===== config.mk =====
export PLATFORM = asap7
export DESIGN_NAME = display_scheduler
export DESIGN_NICKNAME = d
export VERILOG_FILES = /design/src/rtl/display_pkg.sv /design/src/rtl/rr_arbiter.sv /design/src/rtl/display_scheduler.sv
export SDC_FILE = /design/constraint.sdc
export NUM_CORES = 1
export LEC_CHECK = 0
export ABC_AREA = 1
export BUFFER_PORTS_ARGS = -buffer_cell BUFx2_ASAP7_75t_R
export CORE_UTILIZATION = 40
export CORNER = TC
export DETAILED_ROUTE_END_ITERATION = 8
export GPL_TIMING_DRIVEN = 0
export PLACE_DENSITY_LB_ADDON = 0.12
export SKIP_CTS_REPAIR_TIMING = 1
export SLEW_MARGIN = 40
export SYNTH_ARGS = -nofsm -noshare
export SYNTH_HDL_FRONTEND = slang
export SYNTH_SLANG_ARGS = --single-unit
export TNS_END_PERCENT = 50

===== constraint.sdc =====
# times in ps, capacitances in fF
create_clock -name i_Clock -period 515 [get_ports i_Clock]
set_clock_uncertainty 15 [all_clocks]
set_input_delay 25.75 -clock i_Clock [delete_from_list [all_inputs] [get_ports i_Clock]]
set_output_delay 25.75 -clock i_Clock [all_outputs]
set_load 2 [all_outputs]

===== src/rtl/display_pkg.sv =====
// Shared constants, FSM state type and slice helper for the display scheduler.
// Also used by other shared-resource arbiters in the system.
package display_pkg;

  localparam logic [6:0] SEG_BLANK = 7'b1111111;
  localparam int DEFAULT_HOLD = 50_000_000;

  typedef enum logic {
    IDLE,
    SHOW
  } state_t;

  function automatic int slice_off(
    input int k,
    input int digits,
    input int w
  );
    return k * digits * w;
  endfunction

endpackage


===== src/rtl/rr_arbiter.sv =====
// Combinational round-robin arbiter: first requester strictly after last.
// last itself wins only when it is the sole requester.
module rr_arbiter #(
  parameter int N = 4
) (
  input  logic [N-1:0]         req,
  input  logic [$clog2(N)-1:0] last,
  output logic [N-1:0]         grant,
  output logic [$clog2(N)-1:0] idx,
  output logic                 any_req
);

  localparam int IW = $clog2(N);

  logic [IW-1:0] j;
  logic          found;

  assign any_req = |req;

  // Scan last+1 .. last+N; the final step lands on last itself.
  always_comb begin
    grant = '0;
    idx   = '0;
    found = 1'b0;
    j     = '0;
    for (int i = 1; i <= N; i++) begin
      j = IW'((int'(last) + i) % N);
      if (!found && req[j]) begin
        found    = 1'b1;
        grant[j] = 1'b1;
        idx      = j;
      end
    end
  end

endmodule


===== src/rtl/display_scheduler.sv =====
// Round-robin time-share of the hex display bank with a fixed dwell.
// Define DISPLAY_SCHED_LIVE_EN to pass the granted word through live.
module display_scheduler
  import display_pkg::*;
#(
  parameter int N_SRC       = 4,
  parameter int W           = 4,
  parameter int DIGITS      = 4,
  parameter int HOLD_CYCLES = DEFAULT_HOLD
) (
  input  logic                        i_Clock,
  input  logic                        i_Reset,
  input  logic [N_SRC-1:0]            i_Valid,
  input  logic [N_SRC*DIGITS*W-1:0]   i_Data,
  input  logic                        i_Pause,
  output logic [DIGITS*W-1:0]         o_Digits,
  output logic                        o_Blank,
  output logic [N_SRC-1:0]            o_Sel,
  output logic [$clog2(N_SRC)-1:0]    o_Src,
  output logic [N_SRC-1:0]            o_Ack
);

  localparam int SW = $clog2(N_SRC);
  localparam int CW = $clog2(HOLD_CYCLES);
  localparam int DW = DIGITS * W;

  state_t            state_q, state_d;
  logic [CW-1:0]     cnt_q, cnt_d;
  logic [SW-1:0]     last_q, last_d;
  logic [SW-1:0]     src_q, src_d;
  logic [N_SRC-1:0]  sel_q, sel_d;
  logic [N_SRC-1:0]  ack_q, ack_d;
  logic              blank_q, blank_d;

  logic [N_SRC-1:0]  win_gnt;
  logic [SW-1:0]     win_idx;
  logic              any_v;
  logic [DW-1:0]     win_word;
  logic              dwell_end;
  logic              take;
  logic              drop;

  rr_arbiter #(
    .N(N_SRC)
  ) u_arb (
    .req    (i_Valid),
    .last   (last_q),
    .grant  (win_gnt),
    .idx    (win_idx),
    .any_req(any_v)
  );

  always_comb begin
    win_word = '0;
    for (int k = 0; k < N_SRC; k++) begin
      if (win_idx == SW'(k))
        win_word = i_Data[slice_off(k, DIGITS, W) +: DW];
    end
  end

  assign dwell_end = (state_q == SHOW) && !i_Pause &&
                     (cnt_q == CW'(HOLD_CYCLES - 1));
  assign take = any_v && ((state_q == IDLE) || dwell_end);
  assign drop = dwell_end && !any_v;

  always_ff @(posedge i_Clock) begin
    if (i_Reset) state_q <= IDLE;
    else         state_q <= state_d;
  end

  always_comb begin
    state_d = state_q;
    unique case (state_q)
      IDLE: if (any_v) state_d = SHOW;
      SHOW: if (drop)  state_d = IDLE;
      default: state_d = IDLE;
    endcase
  end

  always_comb begin
    cnt_d   = cnt_q;
    last_d  = last_q;
    src_d   = src_q;
    sel_d   = sel_q;
    blank_d = blank_q;
    ack_d   = '0;
    if (take) begin
      cnt_d   = '0;
      last_d  = win_idx;
      src_d   = win_idx;
      sel_d   = win_gnt;
      blank_d = 1'b0;
      ack_d   = win_gnt;
    end else if (drop) begin
      cnt_d   = '0;
      src_d   = '0;
      sel_d   = '0;
      blank_d = 1'b1;
    end else if ((state_q == SHOW) && !i_Pause) begin
      cnt_d = cnt_q + 1'b1;
    end
  end

  always_ff @(posedge i_Clock) begin
    if (i_Reset) begin
      cnt_q   <= '0;
      last_q  <= SW'(N_SRC - 1);
      src_q   <= '0;
      sel_q   <= '0;
      ack_q   <= '0;
      blank_q <= 1'b1;
    end else begin
      cnt_q   <= cnt_d;
      last_q  <= last_d;
      src_q   <= src_d;
      sel_q   <= sel_d;
      ack_q   <= ack_d;
      blank_q <= blank_d;
    end
  end

  assign o_Blank = blank_q;
  assign o_Sel   = sel_q;
  assign o_Src   = src_q;
  assign o_Ack   = ack_q;

`ifdef DISPLAY_SCHED_LIVE_EN
  always_comb begin
    o_Digits = '0;
    for (int k = 0; k < N_SRC; k++) begin
      if (!blank_q && (src_q == SW'(k)))
        o_Digits = i_Data[slice_off(k, DIGITS, W) +: DW];
    end
  end
`else
  logic [DW-1:0] digits_q;

  // Snapshot only at grant; held through the dwell and into idle.
  always_ff @(posedge i_Clock) begin
    if (i_Reset)   digits_q <= '0;
    else if (take) digits_q <= win_word;
  end

  assign o_Digits = digits_q;
`endif

endmodule


===== asap7_excerpts/config.mk =====
# From asap7/config.mk (excerpt)
# A value set with ?= is a default, which the design's own settings replace.
export DONT_USE_CELLS          = *x1p*_ASAP7* *xp*_ASAP7*
export DONT_USE_CELLS          += SDF* ICG*
export IO_PLACER_H             ?= M4
export IO_PLACER_V             ?= M5
export MIN_ROUTING_LAYER       ?= M2
export MIN_CLK_ROUTING_LAYER   ?= M4
export MAX_ROUTING_LAYER       ?= M7

===== asap7_excerpts/tech.lef =====
# From asap7/lef/asap7_tech_1x_201209.lef (excerpt)
LAYER M1
  TYPE ROUTING ;
  DIRECTION VERTICAL ;
  PITCH 0.036 ;
  WIDTH 0.018 ;
END M1
LAYER M2
  TYPE ROUTING ;
  DIRECTION HORIZONTAL ;
  WIDTH 0.018 ;
  PITCH 0.045 0.036 ;
END M2
LAYER M3
  TYPE ROUTING ;
  DIRECTION VERTICAL ;
  PITCH 0.036 ;
  WIDTH 0.018 ;
END M3
LAYER M4
  TYPE ROUTING ;
  DIRECTION HORIZONTAL ;
  PITCH 0.048 ;
  WIDTH 0.024 ;
END M4
LAYER M5
  TYPE ROUTING ;
  DIRECTION VERTICAL ;
  PITCH 0.048 ;
  WIDTH 0.024 ;
END M5
LAYER M6
  TYPE ROUTING ;
  DIRECTION HORIZONTAL ;
  PITCH 0.064 ;
  WIDTH 0.032 ;
END M6
LAYER M7
  TYPE ROUTING ;
  DIRECTION VERTICAL ;
  PITCH 0.064 ;
  WIDTH 0.032 ;
  TYPE ROUTING ;
  DIRECTION VERTICAL ;
END M7
# From asap7/lef/asap7sc7p5t_28_R_1x_220121a.lef (excerpt)
SITE asap7sc7p5t
  CLASS CORE ;
  SIZE 0.054 BY 0.270 ;
END asap7sc7p5t

===== asap7_excerpts/setRC.tcl =====
# From asap7/setRC.tcl (excerpt)
# kohm/um and fF/um, for estimates until the routed wires are extracted.
set_layer_rc -layer M2 -resistance 4.62311E-02 -capacitance 1.84542E-01
set_layer_rc -layer M3 -resistance 3.63251E-02 -capacitance 1.53955E-01
set_layer_rc -layer M4 -resistance 2.03083E-02 -capacitance 1.89434E-01
set_layer_rc -layer M5 -resistance 1.93005E-02 -capacitance 1.71593E-01
set_layer_rc -layer M6 -resistance 1.18619E-02 -capacitance 1.76146E-01
set_layer_rc -layer M7 -resistance 1.25311E-02 -capacitance 1.47030E-01
set_wire_rc -signal -resistance 3.23151E-02 -capacitance 1.73323E-01
set_wire_rc -clock -resistance 5.13971E-02 -capacitance 1.44549E-01

===== asap7_excerpts/cells.lib =====
/* Excerpt of the cell library that the flow read, with its values unchanged. It holds, for a
   selection of cell families, the type with the most instances after synthesis of run 1. It also
   covers part of the worst setup path after synthesis of run 1. Some of that path's arcs have their
   delay table, with only the index points near the path's slews and loads. The other tables are
   samples, cut to their first index points. Units and nominal conditions, the same in each file,
   are given once. Everything else is left out. */
/* asap7/lib/NLDM/asap7sc7p5t_AO_RVT_TT_nldm_211120.lib.gz */
library (asap7sc7p5t_AO_RVT_TT_nldm_211120) {
  delay_model : table_lookup;
  capacitive_load_unit (1,ff);
  leakage_power_unit : "1pW";
  time_unit : "1ps";
  voltage_unit : "1V";
  nom_temperature : 25;
  nom_voltage : 0.7;
  operating_conditions (PVT_0P7V_25C) {
    process : 1;
    temperature : 25;
    voltage : 0.7;
  }
  lu_table_template (delay_template_7x7_x1) {
    variable_1 : input_net_transition;
    variable_2 : total_output_net_capacitance;
  }
  cell (AOI21x1_ASAP7_75t_R) {
    area : 0.11664;
    leakage_power () {
      value : 126.959;
    }
    pin (Y) {
      direction : output;
      function : "(!A1 * !B) + (!A2 * !B)";
      timing () {
        related_pin : "A2";
        timing_sense : negative_unate;
        timing_type : combinational;
        cell_fall (delay_template_7x7_x1) {
          index_1 ("5, 10, 20, 40, 80");
          index_2 ("0.72, 1.44, 2.88");
          values ( \
            "7.811, 9.91174, 14.0489", \
            "9.02455, 11.1392, 15.2868", \
            "10.9649, 13.3614, 17.7008", \
            "13.8808, 16.7794, 21.8327", \
            "17.7701, 21.5903, 27.9274" \
          );
        }
      }
    }
    pin (A1) {
      direction : input;
      capacitance : 1.11252;
    }
    pin (A2) {
      direction : input;
      capacitance : 0.963289;
    }
    pin (B) {
      direction : input;
      capacitance : 1.13437;
    }
  }
}
/* asap7/lib/NLDM/asap7sc7p5t_INVBUF_RVT_TT_nldm_220122.lib.gz */
library (asap7sc7p5t_INVBUF_RVT_TT_nldm_211120) {
  lu_table_template (delay_template_7x7_x1) {
    variable_1 : input_net_transition;
    variable_2 : total_output_net_capacitance;
  }
  cell (INVx1_ASAP7_75t_R) {
    area : 0.04374;
    leakage_power () {
      value : 51.1588;
    }
    pin (Y) {
      direction : output;
      function : "!A";
    }
    pin (A) {
      direction : input;
      capacitance : 0.619928;
    }
  }
  cell (INVx3_ASAP7_75t_R) {
    area : 0.0729;
    pin (Y) {
      direction : output;
      function : "!A";
      timing () {
        related_pin : "A";
        timing_sense : negative_unate;
        timing_type : combinational;
        cell_fall (delay_template_7x7_x1) {
          index_1 ("40, 80, 160");
          index_2 ("5.76, 11.52, 23.04");
          values ( \
            "19.9901, 28.1584, 40.9919", \
            "26.7309, 38.0251, 54.6368", \
            "35.4328, 51.2369, 74.2073" \
          );
        }
      }
    }
    pin (A) {
      direction : input;
      capacitance : 1.76686;
    }
  }
}
/* asap7/lib/NLDM/asap7sc7p5t_SEQ_RVT_TT_nldm_220123.lib */
library (asap7sc7p5t_SEQ_RVT_TT_nldm_220123) {
  power_lut_template (passive_power_template_7x1) {
    variable_1 : input_transition_time;
  }
  cell (DFFHQNx1_ASAP7_75t_R) {
    area : 0.2916;
    leakage_power () {
      value : 229.737;
    }
    pin (QN) {
      direction : output;
      function : "IQN";
    }
    pin (CLK) {
      direction : input;
      capacitance : 0.474736;
      internal_power () {
        when : "(!D * !QN)";
        fall_power (passive_power_template_7x1) {
          index_1 ("5, 10, 20");
          values ( \
            "0.573837, 0.570405, 0.564506" \
          );
        }
      }
    }
    pin (D) {
      direction : input;
      capacitance : 0.558822;
    }
    ff (IQN,IQNN) {
      clocked_on : "CLK";
      next_state : "!D";
    }
  }
}
/* asap7/lib/NLDM/asap7sc7p5t_SIMPLE_RVT_TT_nldm_211120.lib.gz */
library (asap7sc7p5t_SIMPLE_RVT_TT_nldm_211120) {
  lu_table_template (delay_template_7x7_x1) {
    variable_1 : input_net_transition;
    variable_2 : total_output_net_capacitance;
  }
  power_lut_template (power_template_7x7_x1) {
    variable_1 : input_transition_time;
    variable_2 : total_output_net_capacitance;
  }
  cell (NAND2x2_ASAP7_75t_R) {
    area : 0.1458;
    pin (Y) {
      direction : output;
      function : "(!A) + (!B)";
      timing () {
        related_pin : "B";
        timing_sense : negative_unate;
        timing_type : combinational;
        cell_rise (delay_template_7x7_x1) {
          index_1 ("10, 20, 40");
          index_2 ("1.44, 2.88, 5.76");
          values ( \
            "10.295, 13.3457, 19.2224", \
            "13.4508, 16.9193, 22.8014", \
            "17.9853, 22.6464, 30.0821" \
          );
        }
      }
    }
    pin (A) {
      direction : input;
      capacitance : 1.92205;
    }
    pin (B) {
      direction : input;
      capacitance : 2.03952;
    }
  }
  cell (NOR3x1_ASAP7_75t_R) {
    area : 0.16038;
    leakage_power () {
      value : 93.686;
    }
    pin (Y) {
      direction : output;
      function : "(!A * !B * !C)";
      timing () {
        related_pin : "A";
        timing_sense : negative_unate;
        timing_type : combinational;
        cell_fall (delay_template_7x7_x1) {
          index_1 ("10, 20");
          index_2 ("0.72, 1.44");
          values ( \
            "10.2442, 12.7289", \
            "13.0715, 16.1143" \
          );
        }
      }
      internal_power () {
        related_pin : "C";
        rise_power (power_template_7x7_x1) {
          index_1 ("5, 10, 20");
          index_2 ("0.72, 1.44");
          values ( \
            "0.596023, 0.596877", \
            "0.59301, 0.595078", \
            "0.589471, 0.59122" \
          );
        }
      }
    }
    pin (A) {
      direction : input;
      capacitance : 1.31584;
    }
    pin (B) {
      direction : input;
      capacitance : 1.27821;
    }
    pin (C) {
      direction : input;
      capacitance : 1.2352;
    }
  }
}

=== After elaboration in Yosys (flattened, before gate mapping) ===
Index checks and enable logic that the tools add are counted.

* Bits of input ports: 71
* Register bits after elaboration: 56

* Add/subtract/negate cells: 5
* Equal/unequal tests: 4
* Multiplexer cells: 40
* Magnitude comparators: 8
* Bitwise operators: 5
* Reductions and logical operators: 22

{| class="wikitable"
|+ Operators by type and width
! kind !! count
|-
| $mux 16 || 4
|-
| $add 26x1->26 const B || 1
|-
| $eq 26x26->1 const B || 1
|-
| $mux 4 || 6
|-
| $mux 1 || 15
|-
| $lt 2x3->1 const B || 4
|-
| $mux 2 || 6
|-
| $or 4x4->4 || 3
|-
| $logic_and 1x1->1 || 11
|-
| $bmux 1 s2 || 4
|-
| $demux 1 s2 || 4
|-
| $ge 2x1->1 const B || 4
|-
| $logic_not 1->1 || 5
|-
| $add 2x1->2 const B || 2
|-
| $add 2x2->2 const B || 2
|-
| $eq 2x2->1 const B || 2
|-
| $reduce_or 4->1 || 1
|-
| $reduce_or 3->1 || 1
|-
| $eq 2x1->1 const B || 1
|-
| $logic_not 2->1 || 1
|-
| $not 1->1 || 2
|-
| $pmux 1 s2 || 1
|-
| $reduce_bool 2->1 || 1
|-
| $reduce_or 2->1 || 1
|-
| $logic_or 1x1->1 || 1
|}

=== Logic depth before layout (Yosys ltp) ===
Gate-level depths: netlist of run 1.

* Depth in word-level cells: 18
* Gate-level depth with buffers: 13
* Mapped depth without buffers: 12

=== Hierarchy ===
From an unflattened synthesis of run 1, not the netlist that was laid out.

* Cells, all modules: 474
* Area, all modules: 56.118 sq um

{| class="wikitable"
|+ Modules (own cells, without submodules)
! module !! area an instance (sq um) !! cells each !! times used
|-
| display_scheduler || 48.099 || 401 || 1
|-
| rr_arbiter || 8.019 || 73 || 1
|}

=== Worst setup path after synthesis of run 1 ===
OpenSTA, ideal clock, no wires.

* Path kind: flip-flop to flip-flop
* Start: register last_q[0]
* End: register digits_q[2] (netlist: o_Digits[2])
* Data arrival time: 351.3 ps
* Clock period less this slack: 387.0 ps
* Required time: 479.3 ps
* Cell stages (with the launch flop): 14
* Library setup time: 20.7 ps
* Buffers on the path: 1
* Slack: 128.0 ps
* Path through: DFFHQNx1 INVx3 NAND2x2 AOI21x1 NOR2x2 INVx4 NOR2x2 AOI21x1 NAND2x2 OAI21x1 BUFx12f NOR2x2 NOR3x1 AOI21x1

* Longest elaborated chain between the ends: 18
* Elaborated cells on any way between the ends: 33
* Classes of those cells: add/sub: 4; eq/ne: 3; mux: 19; reduce/logical: 7

{| class="wikitable"
|+ RTL lines
! what !! RTL line !! RTL
|-
| start: declaration || display_scheduler.sv:29 || <nowiki>logic [SW-1:0] last_q, last_d;</nowiki>
|-
| start signal: assignment || display_scheduler.sv:107 || <nowiki>last_q <= SW'(N_SRC - 1);</nowiki>
|-
| start signal: assignment || display_scheduler.sv:114 || <nowiki>last_q <= last_d;</nowiki>
|-
| $add 2x1->2 || rr_arbiter.sv:27 || <nowiki>j = IW'((int'(last) + i) % N);</nowiki>
|-
| $bmux 1 s2 || rr_arbiter.sv:28 || <nowiki>if (!found && req[j]) begin</nowiki>
|-
| $mux 1 (not written as such) || rr_arbiter.sv:28 ||
|-
| $mux 1 || rr_arbiter.sv:28 ||
|-
| $logic_not 1->1 || rr_arbiter.sv:28 ||
|-
| $logic_and 1x1->1 || rr_arbiter.sv:28 ||
|-
| $mux 1 || rr_arbiter.sv:28 ||
|-
| $logic_not 1->1 || rr_arbiter.sv:28 ||
|-
| $logic_and 1x1->1 || rr_arbiter.sv:28 ||
|-
| $mux 1 || rr_arbiter.sv:28 ||
|-
| $logic_not 1->1 || rr_arbiter.sv:28 ||
|-
| $logic_and 1x1->1 || rr_arbiter.sv:28 ||
|-
| $mux 2 (*) || rr_arbiter.sv:28 ||
|-
| $logic_not 2->1 || display_scheduler.sv:56 || <nowiki>if (win_idx == SW'(k))</nowiki>
|-
| $mux 16 (3 in series) || display_scheduler.sv:56 ||
|-
| $mux 16 (*) || display_scheduler.sv:56 ||
|-
| end signal: assignment || display_scheduler.sv:141 || <nowiki>else if (take) digits_q <= win_word;</nowiki>
|-
| end: declaration || display_scheduler.sv:136 || <nowiki>logic [DW-1:0] digits_q;</nowiki>
|}

Mark *: on every way between the ends. The rest lies on a longest branch, timed or not. The select of a mux whose other input is x is not followed.
A chain may end at the register's enable or synchronous reset.

=== Worst setup path after layout of run 1 ===
* Start: register last_q[0]
* End: register digits_q[8] (netlist: o_Digits[8])

The elaborated chain is that of the path after synthesis.

=== Use of the excerpt's cells after synthesis of run 1 ===
{| class="wikitable"
|+ Instances and area
! cell type !! count !! total area (sq um)
|-
| INVx1 || 115 || 5.030
|-
| DFFHQNx1 || 56 || 16.330
|-
| NOR3x1 || 47 || 7.538
|-
| AOI21x1 || 44 || 5.132
|-
| NAND2x2 || 7 || 1.021
|-
| INVx3 || 1 || 0.073
|-
| other types (29) || 215 || 23.547
|-
| all cells || 485 || 58.670
|}

=== Worst setup path after synthesis of run 1, arc by arc ===
OpenSTA, ideal clock, no wires.

* Path kind: flip-flop to flip-flop
* Launch clock arrival: 0.0 ps

{| class="wikitable"
|+ Arcs
! cell type !! timing arc !! edge in and out !! slew at the input (ps) !! output load (fF) !! cell delay (ps)
|-
| DFFHQNx1 || CLK->QN || rise->rise || 0.0 || 6.50 || 74.3
|-
| INVx3 || A->Y || rise->fall || 66.9 || 9.50 || 31.2
|-
| NAND2x2 || B->Y || fall->rise || 35.8 || 1.95 || 18.6
|-
| AOI21x1 || A2->Y || rise->fall || 19.8 || 2.61 || 16.8
|-
| NOR2x2 || B->Y || fall->rise || 23.1 || 5.77 || 22.8
|-
| INVx4 || A->Y || rise->fall || 31.6 || 3.04 || 11.7
|-
| NOR2x2 || A->Y || fall->rise || 12.5 || 3.55 || 15.8
|-
| AOI21x1 || A2->Y || rise->fall || 22.1 || 1.85 || 15.0
|-
| NAND2x2 || A->Y || fall->rise || 19.9 || 11.90 || 36.8
|-
| OAI21x1 || B->Y || rise->fall || 59.4 || 4.98 || 36.7
|-
| BUFx12f || A->Y || fall->fall || 45.3 || 20.44 || 34.3
|-
| NOR2x2 || B->Y || fall->rise || 18.9 || 1.32 || 11.8
|-
| NOR3x1 || A->Y || rise->fall || 13.7 || 0.96 || 12.2
|-
| AOI21x1 || A2->Y || fall->rise || 19.8 || 0.56 || 13.3
|}

* Data arrival time: 351.3 ps
* Required time: 479.3 ps
* Slack: 128.0 ps

==> results of run 1 <==
[tightest hold or removal path, stage by stage]
cell     delay (ps)
BUFx2            15
INVx1             7
NOR2x1           10
NOR3x1           12
AOI21x1           9
BUFx2            17
[Yosys cell counts]
cell	number
INVx1	115
DFFHQNx1	56
NOR3x1	47
AOI21x1	44
NOR2x1	34
NAND2x1	31
AO21x1	30
AND3x1	20
NOR2x2	16
OAI21x1	13
AOI211x1	10
NAND3x1	8
NAND2x2	7
AND2x2	5
BUFx6f	5
OA21x2	5
AND4x1	4
OR2x2	4
OR3x1	4
BUFx12f	3
BUFx2	3
OR4x1	3
AND5x1	2
AO22x1	2
BUFx16f	2
BUFx3	2
BUFx4f	2
AOI221x1	1
BUFx8	1
INVx2	1
INVx3	1
INVx4	1
OR4x2	1
XNOR2x2	1
XOR2x2	1
[logic make-up (layout without fill, tap and decap cells)]
group / after synthesis / count (layout) / synth area share
compound gates: 105 / 105 / 0.2045
xor+xnor: 2 / 2 / 0.005467
buf+inv: 136 / 293 / 0.1399
flops: 56 / 56 / 0.2783
simple gates: 186 / 186 / 0.3718
[power groups by stage]
| stage | sequential, uW | clock, uW | combinational (uW) |
|---|---|---|---|
| final | 154 | 66.7 | 311 |
| after CTS | 154 | 67.8 | 301 |
| after floorplan | 160 | 0 | 251 |
| after global routing | 155 | 71.6 | 326 |
| after global placement | 160 | 0 | 299 |
| after detailed placement | 160 | 0 | 300 |
[routing by layer]
layer	part of all wire	vias up
M1	-	1850
M7	0	-
M6	0	0
M4	0.061	72
M5	0.058	0
M3	0.46	182
M2	0.42	2283
[layout make-up]
class,instances,area share
plain buffers,18,0.04060
clock buffers,6,0.008600
clock inverters,2,0.002400
inverters,118,0.07200
multi-input cells,293,0.4682
flip-flops and latches,56,0.2240
well taps,88,0.03520
repair buffers,149,0.1490
[registers in the layout (all words and copies together) (netlist names)]
name	count
o_Blank	1
o_Ack	4
last_q	2
cnt_q	26
o_Src	2
state_q	1
o_Digits	16
o_Sel	4
[final timing paths]
kind / cells past startpoint / slack (ps) / to / from
max: 14 / 70 / o_Digits[8] / last_q[0]
min reg2reg: 1 / 36 / cnt_q[22] / cnt_q[22]
min: 6 / 1 / o_Digits[14] / i_Data[62]
max reg2reg: 14 / 70 / o_Digits[8] / last_q[0]
[stage by stage]
step           cells  hold WS, ps
2_1_floorplan    485        19.47
3_3_place_gp     669        36.15
3_5_place_dp     669        38.11
4_1_cts          677       -32.48
5_1_grt          730        2.139
6_report         730        1.444
==> flow_metrics.env, run 1 <==
export IMPL_finalCritPeriodShare=0.8634
export IMPL_design_area_um2=72.90
export IMPL_power_total_uw=531.9
export IMPL_combPwrFrac=0.584
export IMPL_clockBufferDepth=2
export IMPL_rsz0062_at_grt="false"
export IMPL_rows=44
export IMPL_grt_pass1_wl_um=1926
export IMPL_fillers=816
export IMPL_setup_viol=0
export IMPL_swShare=0.4395
export IMPL_ys_ff_latch=56
export IMPL_root_buffer="BUFx4"
export IMPL_setup_tns_ps=0
export IMPL_synth_top_area_cell="DFFHQNx1"
export IMPL_drv_slew=0
export IMPL_pwr_share_seq=0.290
export IMPL_layout_common_cells="152 x BUFx2, 115 x INVx1, 56 x DFFHQNx1, 47 x NOR3x1, 44 x AOI21x1"
export IMPL_syn_inst=485
export IMPL_critPathKind="flip-flop to flip-flop"
export IMPL_htree_levels=2
export IMPL_core_area_um2=143.1
export IMPL_ir_worst_vdd_mv=2.273
export IMPL_area_growth_pct=24.25
export IMPL_grt_start_max_net_pins=18
export IMPL_clock_sinks=56
export IMPL_busiest_layer="M2"
export IMPL_drc_errors=0
export IMPL_crit_family="simple AND/OR/NAND/NOR gates"
export IMPL_cpPeakStageDelay_ps=86
export IMPL_n_antenna_cell=0
export IMPL_fin_ws_ps=70.37
export IMPL_wl_per_cell_um=1.695
export IMPL_cp_required_ps=550
export IMPL_synth_warning_count=1
export IMPL_arrival_ps=480
export IMPL_finalHoldViolations=0
export IMPL_powerDensity_nw_per_um2=7297
export IMPL_synth_top_area_share=0.2783
export IMPL_synth_area_leaders="DFFHQNx1 28%, NOR3x1 13%, AOI21x1 8.7%"
export IMPL_routabilityCongestion=0.5455
export IMPL_clk_pin_slew_ps=33
export IMPL_final_common_cell="BUFx2"
export IMPL_multi_input_area_um2=34.13
export IMPL_crit_path_end_kind="flip-flop"
export IMPL_vias=4387
export IMPL_period_needed_ps=444.6
export IMPL_critPathBufInv=4
export IMPL_m3_usage=0.1423
export IMPL_slew_headroom=0.6632
export IMPL_synth_cell_type_count=35
export IMPL_grt_overflow=0
export IMPL_port_buffers=96
export IMPL_wl_m2_um=519
export IMPL_io_pins=98
export IMPL_dp_hpwl_um=981.5
export IMPL_via_per_inst=6.010
export IMPL_dieWidth_um=14.11
export IMPL_gr_usage_m2=0.1808
export IMPL_start_kind="flip-flop"
export IMPL_dpl_cell_area_um2=68.23
export IMPL_die_h_um=14.11
export IMPL_die_area_um2=199.1
export IMPL_post_synth_cell_area_avg_um2=0.1210
export IMPL_drt_iter0_drc=43
export IMPL_utilization=0.5096
export IMPL_outcome="completed"
export IMPL_worstPathMaxFanout=10
export IMPL_p_clk_frac=0.125
export IMPL_syn_num_nets=556
export IMPL_p_leak_uw=0.05620
export IMPL_drive_gt1_frac=0.3396
export IMPL_pre_cts_slack_ps=89.90
export IMPL_wl_m4_um=76
export IMPL_max_freq_mhz=2249
export IMPL_routed_wl_um=1237
export IMPL_grtUsagem4=0.01760
export IMPL_start_util=0.4101
export IMPL_cts_tree="built"
export IMPL_hold_path_class="primary input to flip-flop"
export IMPL_clk_latency_ps=61
export IMPL_crit_chain="INVx3 > NAND2x2 > AOI21x1 > NOR2x2 > INVx4 > NOR2x2 > AOI21x1 > NAND2x2 > OAI21x1 > BUFx12f > NOR2x2 > NOR3x1 > AOI21x1 > BUFx2"
export IMPL_fin_nets=712
export IMPL_p_sw_uw=233.8
export IMPL_dr_pass1_iters=4
export IMPL_grt_pass1_vias=4228
export IMPL_maxCapViolations=0
export IMPL_dr_wl_m3_um=569
export IMPL_max_slew_worst_pin_slew_ps=107.8
export IMPL_seqCellArea_um2=16.33
export IMPL_ant_nets=0
export IMPL_ys_seq_area_frac=0.2783
export IMPL_intPower_uw=298.1
export IMPL_cpMaxStageDelayCell="DFFHQNx1"
export IMPL_cts_buffers=5
export IMPL_netlist_area_um2=58.67
export IMPL_grt_usage=0.07558
Note: power is estimated with default switching activity, not from simulation.
==> run 2: changes to the inputs <==
--- a/config.mk
+++ b/config.mk
@@ -5,7 +5,6 @@
 export SDC_FILE = /design/constraint.sdc
 export NUM_CORES = 1
 export LEC_CHECK = 0
-export ABC_AREA = 1
 export BUFFER_PORTS_ARGS = -buffer_cell BUFx2_ASAP7_75t_R
 export CORE_UTILIZATION = 40
 export CORNER = TC
==> run 2 against run 1 <==
Clock-buffer cell count unchanged. Highest routed layer unchanged. Register-to-register slack improved by 53 ps. Critical path depth down 6. Setup slack gained 53 ps. Synthesized area decreased by 25%. Largest power group is now registers. Via count is 12% lower. Synthesized cell count down 27%. Routed wire length fell by 13%. Global-route usage grew 0.46 points. First-iteration DRC count is 65% lower.
==> flow_metrics.env, run 2 <==
export IMPL_outcome="completed"
export IMPL_area_growth_pct=37.13
export IMPL_clockBufferDepth=2
export IMPL_synth_top_area_share=0.3730
export IMPL_fin_nets=613
export IMPL_port_buffers=97
export IMPL_synth_comb_area_leader="simple AND/OR/NAND/NOR gates"
export IMPL_arrival_ps=429
export IMPL_setup_viol=0
export IMPL_rsz0062_at_grt="false"
export IMPL_io_pins=98
export IMPL_synth_simple_area_share=0.3097
export IMPL_final_common_cell="BUFx2"
export IMPL_via_per_inst=6.246
export IMPL_cts_tree="built"
export IMPL_clk_latency_ps=64
export IMPL_finalCritPeriodShare=0.7608
export IMPL_synth_warning_count=1
export IMPL_cpPeakStageDelay_ps=76
export IMPL_cp_required_ps=552
export IMPL_seqCellArea_um2=16.33
export IMPL_rows=38
export IMPL_setup_tns_ps=0
export IMPL_p_clk_frac=0.250
export IMPL_core_area_um2=106.9
export IMPL_drt_iter0_drc=15
export IMPL_maxCapViolations=0
export IMPL_ant_nets=0
export IMPL_grt_pass1_wl_um=1590
export IMPL_utilization=0.5615
export IMPL_n_antenna_cell=0
export IMPL_crit_path_end_kind="flip-flop"
export IMPL_powerDensity_nw_per_um2=5113
export IMPL_drive_gt1_frac=0.4401
export IMPL_start_util=0.4095
export IMPL_clk_pin_slew_ps=57
export IMPL_synth_compound_area_frac=0.1978
export IMPL_intPower_uw=213.2
export IMPL_cts_buffers=5
export IMPL_dr_pass1_iters=3
export IMPL_die_area_um2=155.3
export IMPL_cpMaxStageDelayCell="DFFHQNx1"
export IMPL_wl_per_cell_um=1.733
export IMPL_start_kind="flip-flop"
export IMPL_synth_top_area_cell="DFFHQNx1"
export IMPL_finalHoldViolations=0
export IMPL_largest_register="cnt_q"
export IMPL_die_h_um=12.46
export IMPL_period_needed_ps=391.8
export IMPL_synth_cell_type_count=27
export IMPL_p_sw_uw=93.72
export IMPL_crit_chain="OR3x1 > OR4x1 > OR5x1 > OAI21x1 > NAND2x1 > BUFx2 > AOI221x1 > BUFx2"
export IMPL_routed_wl_um=1073
export IMPL_synthAdderAreaFrac=0
export IMPL_syn_num_nets=427
export IMPL_rrSetupSlack_ps=123
export IMPL_ys_ff_latch=56
export IMPL_clock_sinks=56
export IMPL_grt_pass1_vias=3596
export IMPL_critPathKind="flip-flop to flip-flop"
export IMPL_slew_headroom=0.7533
export IMPL_drv_slew=0
export IMPL_instances_no_fill=619
export IMPL_drc_errors=0
export IMPL_grt_start_max_net_pins=19
export IMPL_hold_path_class="primary input to flip-flop"
export IMPL_swShare=0.3053
export IMPL_p_leak_uw=0.04990
export IMPL_layout_common_cells="201 x BUFx2, 67 x INVx1, 56 x DFFHQNx1, 46 x OR3x1, 28 x AND3x1"
export IMPL_dieWidth_um=12.46
export IMPL_root_buffer="BUFx2"
export IMPL_grt_overflow=0
export IMPL_worstPathMaxFanout=10
export IMPL_yosys_top_cells_count="67 x INVx1, 56 x DFFHQNx1, 46 x OR3x1"
export IMPL_combPwrFrac=0.293
export IMPL_netlist_area_um2=43.78
export IMPL_grt_usage=0.08017
export IMPL_ys_flop_type="DFFHQNx1"
export IMPL_multi_input_area_um2=23.02
export IMPL_pwr_share_seq=0.456
export IMPL_ys_seq_area_frac=0.3730
export IMPL_vias=3866
export IMPL_max_freq_mhz=2552
export IMPL_fillers=605
export IMPL_routabilityCongestion=0.5257
export IMPL_synth_area_leaders="DFFHQNx1 37%, OR3x1 9.2%, AOI221x1 7.0%"
export IMPL_syn_inst=356
export IMPL_yosysMostFrequentCell="INVx1"
export IMPL_synth_async_reset_ratio=0
export IMPL_dp_hpwl_um=786.6
export IMPL_ir_worst_vdd_mv=2.554
export IMPL_dp_cells=529
export IMPL_crit_top_cell="BUFx2"
export IMPL_post_synth_cell_area_avg_um2=0.1230
export IMPL_htree_levels=2
export IMPL_max_slew_worst_pin_slew_ps=78.96
export IMPL_synth_xor_area_share=0.01832
export IMPL_largest_reg_flops=26
-- run 2: changes by cell type in the layout (fill, tap and decap cells not counted), moves of 11 or more --
cell / delta
NOR2x1: -30
AOI22x1: +15
AND4x1: +13
NAND2x1: -11
AOI21x1: -43
AO21x1: -22
BUFx2: +49
NOR3x1: -46
INVx1: -48
NOR2x2: -16
OR3x1: +42
AOI221x1: +14
-- run 2: power by group through the flow --
stage | sequential [uW] | combinational (uW) | clock, uW
final | 140 | 90.1 | 76.9
after detailed placement | 146 | 74.5 | 0
after CTS | 140 | 74.7 | 77.6
after global routing | 141 | 94.4 | 81.7
after floorplan | 145 | 51.2 | 0
after global placement | 146 | 74.0 | 0
-- run 2: metrics by stage --
| step | total power, uW | area, um^2 | hold WS, ps | setup slack (ps) |
|---|---|---|---|---|
| detailed placement | 220.2 | 53.07 | 42.51 | 132.6 |
| global placement | 219.8 | 53.07 | 42.08 | 132.8 |
| finish | 307.0 | 60.04 | 10.94 | 123.2 |
| CTS | 292.4 | 54.06 | -37.21 | 124.3 |
| floorplan | 196.5 | 43.78 | 22.40 | 148.4 |
| global route | 316.7 | 60.04 | 8.673 | 111.6 |
-- run 2: critical path, delay by kind of cell, from the launching register on --
kind / cells / cell delay (ps)
compound gates: 2 / 46
buf+inv: 2 / 74
flops: 1 / 76
simple gates: 4 / 166
-- run 2: cells by family after synthesis --
logic type / after synthesis
AO/OA/AOI/OAI: 60
XOR/XNOR: 5
buffers and inverters: 87
flip-flops: 56
AND/OR/NAND/NOR: 148
-- run 2: final timing paths --
check | cells past startpoint | start | to
max | 8 | cnt_q[23] | o_Digits[13]
min | 5 | i_Reset | o_Sel[3]
min reg2reg | 2 | o_Sel[2] | o_Sel[2]
max reg2reg | 8 | cnt_q[23] | o_Digits[13]
-- run 2: layout make-up --
type | count | area share
repair buffers | 179 | 0.2173
multi-input cells | 213 | 0.3834
well taps | 76 | 0.03691
plain buffers | 20 | 0.02501
clock buffers | 6 | 0.01336
flip-flops and latches | 56 | 0.2720
inverters | 67 | 0.04881
clock inverters | 2 | 0.003157
-- run 2: routing by layer --
metal | part of all wire | track usage | routed length [um] | vias to the layer above
M1 | - | - | - | 1613
M2 | 0.36 | 0.1646 | 388 | 2005
M3 | 0.49 | 0.1608 | 527 | 190
M4 | 0.097 | 0.04267 | 104 | 58
M5 | 0.050 | 0.02463 | 54 | 0
M6 | 0 | 0 | 0 | 0
M7 | 0 | 0 | 0 | -
